===== config.mk =====
export PLATFORM = asap7
export DESIGN_NAME = gcd_binary_unit
export DESIGN_NICKNAME = d
export VERILOG_FILES = /design/src/rtl/gcd_binary_unit.sv
export SDC_FILE = /design/constraint.sdc
export NUM_CORES = 1
export LEC_CHECK = 0
export BUFFER_PORTS_ARGS = -buffer_cell BUFx2_ASAP7_75t_R
export CORE_ASPECT_RATIO = 2
export CORE_MARGIN = 1.5
export CORE_UTILIZATION = 50
export CORNER = WC
export CTS_CLUSTER_DIAMETER = 8
export DETAILED_ROUTE_END_ITERATION = 8
export PLACE_DENSITY = 0.67
export SKIP_CTS_REPAIR_TIMING = 1
export SLEW_MARGIN = 40
export SYNTH_ARGS = -nofsm -noshare
export SYNTH_HDL_FRONTEND = slang
export SYNTH_SLANG_ARGS = --single-unit

===== constraint.sdc =====
# times in ps, capacitances in fF
create_clock -name clk -period 1370 [get_ports clk]
set_input_delay 411 -clock clk [delete_from_list [all_inputs] [get_ports clk]]
set_output_delay 411 -clock clk [all_outputs]
set_load 2 [all_outputs]

===== src/rtl/gcd_binary_unit.sv =====
// gcd_binary_unit: binary (Stein) GCD engine with valid/ready handshakes on
// both sides, zero-operand short-cut and a saturating per-operation cycle count.
//
// Ports:
//   clk        rising-edge clock
//   resetn     asynchronous active-low reset
//   in_valid   operand pair a_i/b_i valid
//   in_ready   unit idle, accepts an operand pair (decoded from state)
//   a_i, b_i   unsigned operands
//   out_valid  result valid, held until out_ready (decoded from state)
//   out_ready  consumer accepts result
//   gcd_o      gcd(A,B); gcd(0,x)=x, gcd(0,0)=0
//   zero_o     1 when A==0 or B==0
//   cycles_o   clocks from acceptance to out_valid rise, saturating
//   busy_o     1 in any state other than IDLE (decoded from state)
module gcd_binary_unit #(
    parameter int unsigned WIDTH = 16,
    parameter int unsigned CNT_W = 16
) (
    input  logic             clk,
    input  logic             resetn,
    input  logic             in_valid,
    output logic             in_ready,
    input  logic [WIDTH-1:0] a_i,
    input  logic [WIDTH-1:0] b_i,
    output logic             out_valid,
    input  logic             out_ready,
    output logic [WIDTH-1:0] gcd_o,
    output logic             zero_o,
    output logic [CNT_W-1:0] cycles_o,
    output logic             busy_o
);

    localparam int unsigned K_W = $clog2(WIDTH) + 1;

    typedef enum logic [2:0] {
        S_IDLE,
        S_STRIP,
        S_ODD,
        S_CMP,
        S_SHIFT,
        S_DONE
    } state_t;

    state_t           state, state_nx;
    logic [WIDTH-1:0] a, a_nx;
    logic [WIDTH-1:0] b, b_nx;
    logic [K_W-1:0]   k, k_nx;
    logic [CNT_W-1:0] cnt, cnt_nx, cnt_inc;
    logic [WIDTH-1:0] gcd_nx;
    logic             zero_nx;
    logic [CNT_W-1:0] cycles_nx;

    // Handshake/status flags are pure decodes of the state register.
    assign in_ready  = (state == S_IDLE);
    assign out_valid = (state == S_DONE);
    assign busy_o    = (state != S_IDLE);

    // Saturating increment; the count stops at all-ones.
    assign cnt_inc = (cnt == {CNT_W{1'b1}}) ? cnt : cnt + CNT_W'(1);

    // State and datapath registers.
    always_ff @(posedge clk or negedge resetn) begin
        if (!resetn) begin
            state    <= S_IDLE;
            a        <= '0;
            b        <= '0;
            k        <= '0;
            cnt      <= '0;
            gcd_o    <= '0;
            zero_o   <= 1'b0;
            cycles_o <= '0;
        end else begin
            state    <= state_nx;
            a        <= a_nx;
            b        <= b_nx;
            k        <= k_nx;
            cnt      <= cnt_nx;
            gcd_o    <= gcd_nx;
            zero_o   <= zero_nx;
            cycles_o <= cycles_nx;
        end
    end

    // Next-state and datapath update: one action per cycle.
    always_comb begin
        state_nx  = state;
        a_nx      = a;
        b_nx      = b;
        k_nx      = k;
        cnt_nx    = cnt;
        gcd_nx    = gcd_o;
        zero_nx   = zero_o;
        cycles_nx = cycles_o;

        unique case (state)
            S_IDLE: begin
                if (in_valid) begin
                    a_nx   = a_i;
                    b_nx   = b_i;
                    k_nx   = '0;
                    cnt_nx = CNT_W'(1);
                    if ((a_i == '0) || (b_i == '0)) begin
                        // gcd(0,x)=x; OR gives x (or 0 for both zero).
                        gcd_nx    = a_i | b_i;
                        zero_nx   = 1'b1;
                        cycles_nx = CNT_W'(1);
                        state_nx  = S_DONE;
                    end else begin
                        state_nx = S_STRIP;
                    end
                end
            end
            S_STRIP: begin
                cnt_nx = cnt_inc;
                // Pull out common factors of two; k remembers how many.
                if (!a[0] && !b[0]) begin
                    a_nx = a >> 1;
                    b_nx = b >> 1;
                    k_nx = k + K_W'(1);
                end else begin
                    state_nx = S_ODD;
                end
            end
            S_ODD: begin
                cnt_nx = cnt_inc;
                if (!a[0] || !b[0]) begin
                    if (!a[0]) a_nx = a >> 1;
                    if (!b[0]) b_nx = b >> 1;
                end else begin
                    state_nx = S_CMP;
                end
            end
            S_CMP: begin
                cnt_nx = cnt_inc;
                if (a == b) begin
                    state_nx = S_SHIFT;
                end else begin
                    if (a < b) b_nx = b - a;
                    else       a_nx = a - b;
                    state_nx = S_ODD;
                end
            end
            S_SHIFT: begin
                cnt_nx    = cnt_inc;
                gcd_nx    = a << k;
                zero_nx   = 1'b0;
                // Reported latency includes the entry clock into DONE.
                cycles_nx = cnt_inc;
                state_nx  = S_DONE;
            end
            S_DONE: begin
                if (out_ready) state_nx = S_IDLE;
            end
            default: state_nx = S_IDLE;
        endcase
    end

endmodule


==> results of run 1 <==
[kinds of logic (layout without fill, tap and decap cells)]
group / after synthesis / after routing
compound gates: 337 / 337
other cells: 1 / 89
buf+inv: 160 / 205
simple gates: 263 / 263
fa+ha+maj: 12 / 12
flops: 89 / 89
xor+xnor: 44 / 44
[power groups by stage]
stage	Sequential (mW)	Combinational (mW)	Clock (mW)
after detailed placement	0.126	0.480	0
after CTS	0.125	0.481	0.0451
after global routing	0.127	0.506	0.0472
after floorplan	0.108	0.440	0
final	0.125	0.489	0.0450
after global placement	0.128	0.472	0
[critical path: stages]
cell                 delay, ps
BUFx2_ASAP7_75t_R           30
OR4x1_ASAP7_75t_R           66
OR5x1_ASAP7_75t_R           74
OA33x2_ASAP7_75t_R          67
AOI21x1_ASAP7_75t_R         35
AND2x2_ASAP7_75t_R         101
OA211x2_ASAP7_75t_R         66
AO221x1_ASAP7_75t_R         31
[registers in the layout (all words and copies together), names as in the netlist]
name	cells
cnt	16
gcd_o	16
a	16
b	16
zero_o	1
state	3
k	5
cycles_o	16
[placed cells by master (no fill, tap or decap), types with 22 or more instances in the layout]
cell type / n
OA211x2_ASAP7_75t_R: 39
INVx1_ASAP7_75t_R: 88
DFFASRHQNx1_ASAP7_75t_R: 89
AND2x2_ASAP7_75t_R: 65
OAI21x1_ASAP7_75t_R: 22
TIEHIx1_ASAP7_75t_R: 89
AO221x1_ASAP7_75t_R: 23
XNOR2x2_ASAP7_75t_R: 23
AO21x1_ASAP7_75t_R: 97
AND3x1_ASAP7_75t_R: 26
OR3x1_ASAP7_75t_R: 22
OA21x2_ASAP7_75t_R: 60
NAND2x1_ASAP7_75t_R: 60
NOR2x1_ASAP7_75t_R: 23
BUFx2_ASAP7_75t_R: 74
[area by class of cell]
cell class	instances	share of cell area (%)
timing repair buffer	97	6.400
clock buffer	10	1.365
tie	89	2.988
multi-input combinational	656	56.26
sequential	89	25.89
tap	158	3.536
clock inverter	5	0.3693
inverter	93	3.189
[per-layer routing]
| metal | vias to the layer above | wire length, um |
|---|---|---|
| M3 | 555 | 1958 |
| M6 | 0 | 0 |
| M1 | 3385 | - |
| M2 | 5502 | 963 |
| M4 | 86 | 209 |
| M7 | - | 0 |
| M5 | 0 | 135 |
[path summary, 6_finish.rpt]
check	from	to	slack, ps	cells after the start
min	cycles_o[13]$_DFFE_PN0P_	cycles_o[13]$_DFFE_PN0P_	83	1
min reg2reg	cycles_o[13]$_DFFE_PN0P_	cycles_o[13]$_DFFE_PN0P_	83	1
max in group asynchronous	resetn	cycles_o[10]$_DFFE_PN0P_	830	4
max reg2reg	b[0]$_DFFE_PN0P_	a[11]$_DFFE_PN0P_	611	11
min in group asynchronous	resetn	gcd_o[12]$_DFFE_PN0P_	324	1
max	b_i[7]	gcd_o[14]$_DFFE_PN0P_	528	8
==> impl_metrics.json, run 1 <==
{
  "outcome": "complete, no violations",
  "number_of_global_route_vias_before_repair": 8430,
  "internal_power_mw": 0.3499,
  "placed_cell_area_um2": 126.6,
  "register_area_um2": 33.74,
  "gr-usage-m4_pct": 1.877,
  "multi_input_logic_area_um2": 73.31,
  "worst_setup_path_start_kind": "primary input",
  "fp.dieH_um": 24.65,
  "num_cts_buffers": 9,
  "yosys.area_share.xor_xnor_pct": 6.158,
  "swShare_pct": 46.70,
  "worst_hold_slack_ps": 83.21,
  "grtUsagem2_pct": 19.93,
  "synthesis.instances": 906,
  "gpl.final_weighted_congestion": 0.5744,
  "post_synth_most_frequent_cells": "AO21x1_ASAP7_75t_R (97), DFFASRHQNx1_ASAP7_75t_R (89), INVx1_ASAP7_75t_R (89)",
  "hold_path.class": "flip-flop to flip-flop",
  "sequential_fraction_of_design_power_pct": 18.9,
  "die-width_um": 13.83,
  "routed_wl_um": 3265,
  "setup-tns-final_ps": 0,
  "first_pass_grt_wire_length_um": 4800,
  "synth_area_leaders": "DFFASRHQNx1_ASAP7_75t_R (29%), AO21x1_ASAP7_75t_R (7.2%), OA21x2_ASAP7_75t_R (5.2%), AND2x2_ASAP7_75t_R (4.9%), NAND2x1_ASAP7_75t_R (4.5%)",
  "design_power_total_mw": 0.6589,
  "fillers": 1346,
  "power.share.combinational_pct": 74.2,
  "fin_util_pct": 56.56,
  "cap_violations": 0,
  "setup-violations-final": 0,
  "path_clk_slew_ps": 27,
  "synth.most_common_cell": "AO21x1_ASAP7_75t_R",
  "drtPass1Iterations": 4,
  "fraction_of_the_mapped_netlist_area_in_simple_logic_gates_pct": 20.95,
  "synth_fa_ha_area_share_pct": 1.468,
  "synth.avg_cell_area_um2": 0.1294,
  "core_um2": 230.4,
  "ctsRootBufferMaster": "BUFx8_ASAP7_75t_R",
  "grt_busiest_layer": "M3",
  "area_growth_pct": 11.18,
  "port_buffers": 71,
  "slew_headroom_pct": 45.03,
  "final_critical_path_setup_slack_ps": 527.8,
  "vias_per_cell": 7.960,
  "path_type_of_the_worst_setup_path": "primary input to flip-flop",
  "unrepaired_setup_endpoints_after_global_routing": "false",
  "drt_iter0_markers": 227,
  "power.leakage_nw": 1285,
  "timing_worst_slew_pin_value_ps": 175.9,
  "place_worst_setup_slack_ps": 440.8,
  "clock_tree.htree_level_count": 3,
  "cp.required_ps": 1421,
  "worstSkewPairLatency_ps": 82,
  "grt_max_degree": 61,
  "yosys_warnings": 1,
  "site_rows": 79,
  "post-synth-top-area-fraction_pct": 28.79,
  "synth.distinct_cells": 55,
  "synth_compound_area_share_pct": 33.98,
  "num-nets-final": 1073,
  "route.detailed.wl_per_inst_um": 2.728,
  "timing_hold_violations_final": 0,
  "groute.layer.m3.usage_pct": 28.25,
  "arrival_ps": 893,
  "peakVddDrop_mv": 2.117,
  "yosys_most_used_dff": "DFFASRHQNx1_ASAP7_75t_R",
  "tritoncts": "done",
  "yosys_register_bits": 89,
  "maximum_clock_frequency_mhz": 1187,
  "dp_hpwl_um": 2609,
  "route.antenna.remaining_nets": 0,
  "n_antenna_cell": 0,
  "worst_path_max_fanout": 23,
  "final_cell_count_no_fill": 1197,
  "final_critical_path_required_period_ps": 842.2,
  "ios": 72,
  "switching_power_mw": 0.3077,
  "die-area_um2": 340.8,
  "netlist.top_cell.by_area": "DFFASRHQNx1_ASAP7_75t_R",
  "drc": 0,
  "synth.cell_area_um2": 117.2,
  "ys_seq_area_share_pct": 28.79,
  "final_min_period_over_clock_period_pct": 61.48,
  "grt_remaining_overflow": 0,
  "synth_comb_area_leader": "compound AO/OA/AOI/OAI gates",
  "globalRouteTotalUtil_pct": 11.26,
  "power.density_cell_area_mw_per_mm2": 5057,
  "floorplan.initialDensity_pct": 50.87,
  "detailroute.via_count": 9528,
  "crit_path_end_kind": "flip-flop",
  "cts_sinks": 89,
  "clockBufferDepth": 2,
  "finClkSkew_ps": 5.712,
  "clock_power_share_pct": 6.8,
  "dp_cells": 1174,
  "synth_async_sr_flop_share_pct": 100.0,
  "fin_area_um2": 130.3,
  "layout-drive-gt1-share_pct": 37.44,
  "maxSlewViolCount": 0
}
No activity file was read; power rests on OpenSTA's default activity.
==> run 2: changes to the inputs <==
ABC_AREA = 1   (was unset)
clock period = 870 ps   (was 1370 ps; I/O delays follow)
==> run 2 against run 1 <==
Effect of this change: sequential share of layout area fell by 1.6 points; die area rose by 4.9%; worst setup slack got worse by 320 ps; count of clock-buffer cells in the layout rose by 2; global-route usage fell by 0.051 points; clock power rose by 66%; register-to-register slack got worse by 400 ps; critical path depth rose by 3; synthesized area rose by 6.0%; worst hold slack got worse by 0.72 ps; critical endpoint is now a[5]$_DFFE_PN0P_.
==> impl_metrics.json, run 2 <==
{
  "peakVddDrop_mv": 2.810,
  "die-width_um": 14.14,
  "post-synth-top-area-fraction_pct": 27.17,
  "ys_seq_area_share_pct": 27.17,
  "netlist.top_cell.by_area": "DFFASRHQNx1_ASAP7_75t_R",
  "worst_hold_slack_ps": 82.50,
  "grt_max_degree": 49,
  "site_rows": 82,
  "reg_to_reg_startpoint": "b[1]$_DFFE_PN0P_",
  "cp_cell_sequence": "INVx1, FAx1, INVx1, NOR2x1, OAI21x1, OAI21x1, AOI21x1, AOI21x1, BUFx2, NAND3x1, NAND2x2",
  "worstSetupEndpoint": "a[5]$_DFFE_PN0P_",
  "n_antenna_cell": 0,
  "number_of_global_route_vias_before_repair": 8804,
  "crit_slowest_cell": "DFFASRHQNx1_ASAP7_75t_R",
  "area_growth_pct": 11.79,
  "critPathLaunch": "b[1]$_DFFE_PN0P_",
  "setup-tns-final_ps": 0,
  "synth.avg_cell_area_um2": 0.1213,
  "grt_remaining_overflow": 0,
  "maxSlewViolCount": 0,
  "fp.dieH_um": 25.29,
  "layout-drive-gt1-share_pct": 21.91,
  "final_critical_path_required_period_ps": 663.1,
  "timing_worst_slew_pin_value_ps": 183.4,
  "crit_path_end_kind": "flip-flop",
  "route.antenna.remaining_nets": 0,
  "clock_tree.htree_level_count": 3,
  "core_um2": 246.3,
  "drc": 0,
  "power.leakage_nw": 1395,
  "cp.required_ps": 923,
  "drt_iter0_markers": 139,
  "cts_sinks": 89,
  "reg_to_reg_critical_path_endpoint": "a[5]$_DFFE_PN0P_",
  "maximum_clock_frequency_mhz": 1508,
  "path_clk_slew_ps": 27,
  "port_buffers": 71,
  "ctsRootBufferMaster": "BUFx8_ASAP7_75t_R",
  "drtPass1Iterations": 4,
  "route.detailed.wl_per_inst_um": 2.415,
  "yosys_most_used_dff": "DFFASRHQNx1_ASAP7_75t_R",
  "die-area_um2": 357.6,
  "setup-violations-final": 0,
  "worstSetupPathDepth": 11,
  "cp.buffers_inverters": 3,
  "synthesis.instances": 1024,
  "tritoncts": "done",
  "globalRouteTotalUtil_pct": 11.21,
  "floorplan.initialDensity_pct": 50.42,
  "outcome": "complete, no violations",
  "yosys_warnings": 1,
  "detailroute.via_count": 9292,
  "unrepaired_setup_endpoints_after_global_routing": "false",
  "synth_area_leaders": "DFFASRHQNx1_ASAP7_75t_R (27%), OAI21x1_ASAP7_75t_R (12%), AOI21x1_ASAP7_75t_R (10%), NAND2x1_ASAP7_75t_R (7.9%), NOR2x1_ASAP7_75t_R (7.4%)",
  "cap_violations": 0,
  "slew_headroom_pct": 42.68,
  "clockBufferDepth": 2,
  "synth.most_common_cell": "INVx1_ASAP7_75t_R",
  "first_pass_grt_wire_length_um": 4869,
  "synth.cell_area_um2": 124.2,
  "final_common_cell": "INVx1_ASAP7_75t_R",
  "reg2reg_slack_ps": 207,
  "post_synth_most_frequent_cells": "INVx1_ASAP7_75t_R (134), OAI21x1_ASAP7_75t_R (123), NAND2x1_ASAP7_75t_R (112)",
  "dp_hpwl_um": 2724,
  "gpl.final_weighted_congestion": 0.5882,
  "timing_hold_violations_final": 0,
  "power.density_cell_area_mw_per_mm2": 7481,
  "finClkSkew_ps": 5.980,
  "final_min_period_over_clock_period_pct": 76.22,
  "synth_async_sr_flop_share_pct": 100.0,
  "max_stage_delay_ps": 140,
  "crit_family": "buffers and inverters",
  "num-nets-final": 1206,
  "yosys_register_bits": 89,
  "arrival_ps": 716,
  "path_type_of_the_worst_setup_path": "flip-flop to flip-flop",
  "routed_wl_um": 3229,
  "hold_path.class": "flip-flop to flip-flop",
  "worstSkewPairLatency_ps": 83,
  "r2r_cells": 11,
  "synth.distinct_cells": 38,
  "worst_setup_path_start_kind": "flip-flop",
  "ios": 72,
  "num_cts_buffers": 9,
  "vias_per_cell": 6.950,
  "final_cell_mix": "INVx1_ASAP7_75t_R (130), OAI21x1_ASAP7_75t_R (123), NAND2x1_ASAP7_75t_R (112), AOI21x1_ASAP7_75t_R (107), NOR2x1_ASAP7_75t_R (105)",
  "worst_path_max_fanout": 12
}
==> run 2: how the worst min path moves through the flow <==
| stage | from | endpoint | slack, ps | depth (start not counted) |
|---|---|---|---|---|
| 2_1_floorplan | cycles_o[12]$_DFFE_PN0P_ | cycles_o[12]$_DFFE_PN0P_ | 79 | 1 |
| 3_3_place_gp | cycles_o[12]$_DFFE_PN0P_ | cycles_o[12]$_DFFE_PN0P_ | 83 | 1 |
| 3_5_place_dp | cycles_o[15]$_DFFE_PN0P_ | cycles_o[15]$_DFFE_PN0P_ | 84 | 1 |
| 4_1_cts | cycles_o[15]$_DFFE_PN0P_ | cycles_o[15]$_DFFE_PN0P_ | 84 | 1 |
| 5_1_grt | cycles_o[15]$_DFFE_PN0P_ | cycles_o[15]$_DFFE_PN0P_ | 86 | 1 |
| 6_report | cycles_o[12]$_DFFE_PN0P_ | cycles_o[12]$_DFFE_PN0P_ | 82 | 1 |
==> run 2: cell families after synthesis <==
kind of cell | synth area share, %
adders and majority gates | 0.3288
and+or+nand+nor | 25.34
DFF | 27.17
buffers and inverters | 8.289
xor gates and xnor gates | 4.650
other | 0.03522
AOI/OAI and AO/OA | 34.19
==> run 2: power breakdown <==
group / switching [mW] / leakage, nW / internal (mW)
clock: 0.0364 / 46.2 / 0.0382
combinational: 0.489 / 1140 / 0.305
sequential: 0.0444 / 206 / 0.123
==> run 2: final cells by class <==
cell class | instances | area (um2)
flip-flops and latches | 89 | 33.74
inverters | 140 | 6.299
tie cells | 89 | 3.893
clock inverters | 4 | 0.4082
well taps | 164 | 4.782
repair buffers | 94 | 7.523
clock buffers | 12 | 2.056
fillers | 1460 | 107.5
multi-input cells | 745 | 80.12
==> run 2: routing by layer <==
metal	vias to the layer above	wire length, um	track usage (%)
M1	3567	-	-
M2	5227	907	18.63
M3	403	1986	28.30
M4	95	172	2.106
M5	0	162	4.219
M6	0	0	0
M7	-	0	0
==> run 2: worst reg2reg max path: cells and delay by family (launching register included) <==
kind,cells,stage delay (ps)
adders and majority gates,1,46
and+or+nand+nor,3,96
AOI/OAI and AO/OA,4,162
buffers and inverters,3,191
DFF,1,140
==> run 2: through the flow <==
| step | cell area (um2) | setup slack, ps | instances | total power [mW] | utilization [%] |
|---|---|---|---|---|---|
| floorplan | 128.0 | 262.8 | 1112 | 0.8573 | - |
| global route | 138.8 | 190.6 | 1337 | 1.078 | 56.36 |
| CTS | 138.4 | 203.0 | 1335 | 1.036 | 56.17 |
| detailed placement | 135.9 | 151.2 | 1319 | 0.9592 | 55.17 |
| global placement | 135.2 | 156.4 | 1313 | 0.9508 | 54.91 |
| finish | 138.8 | 206.9 | 1337 | 1.039 | 56.36 |
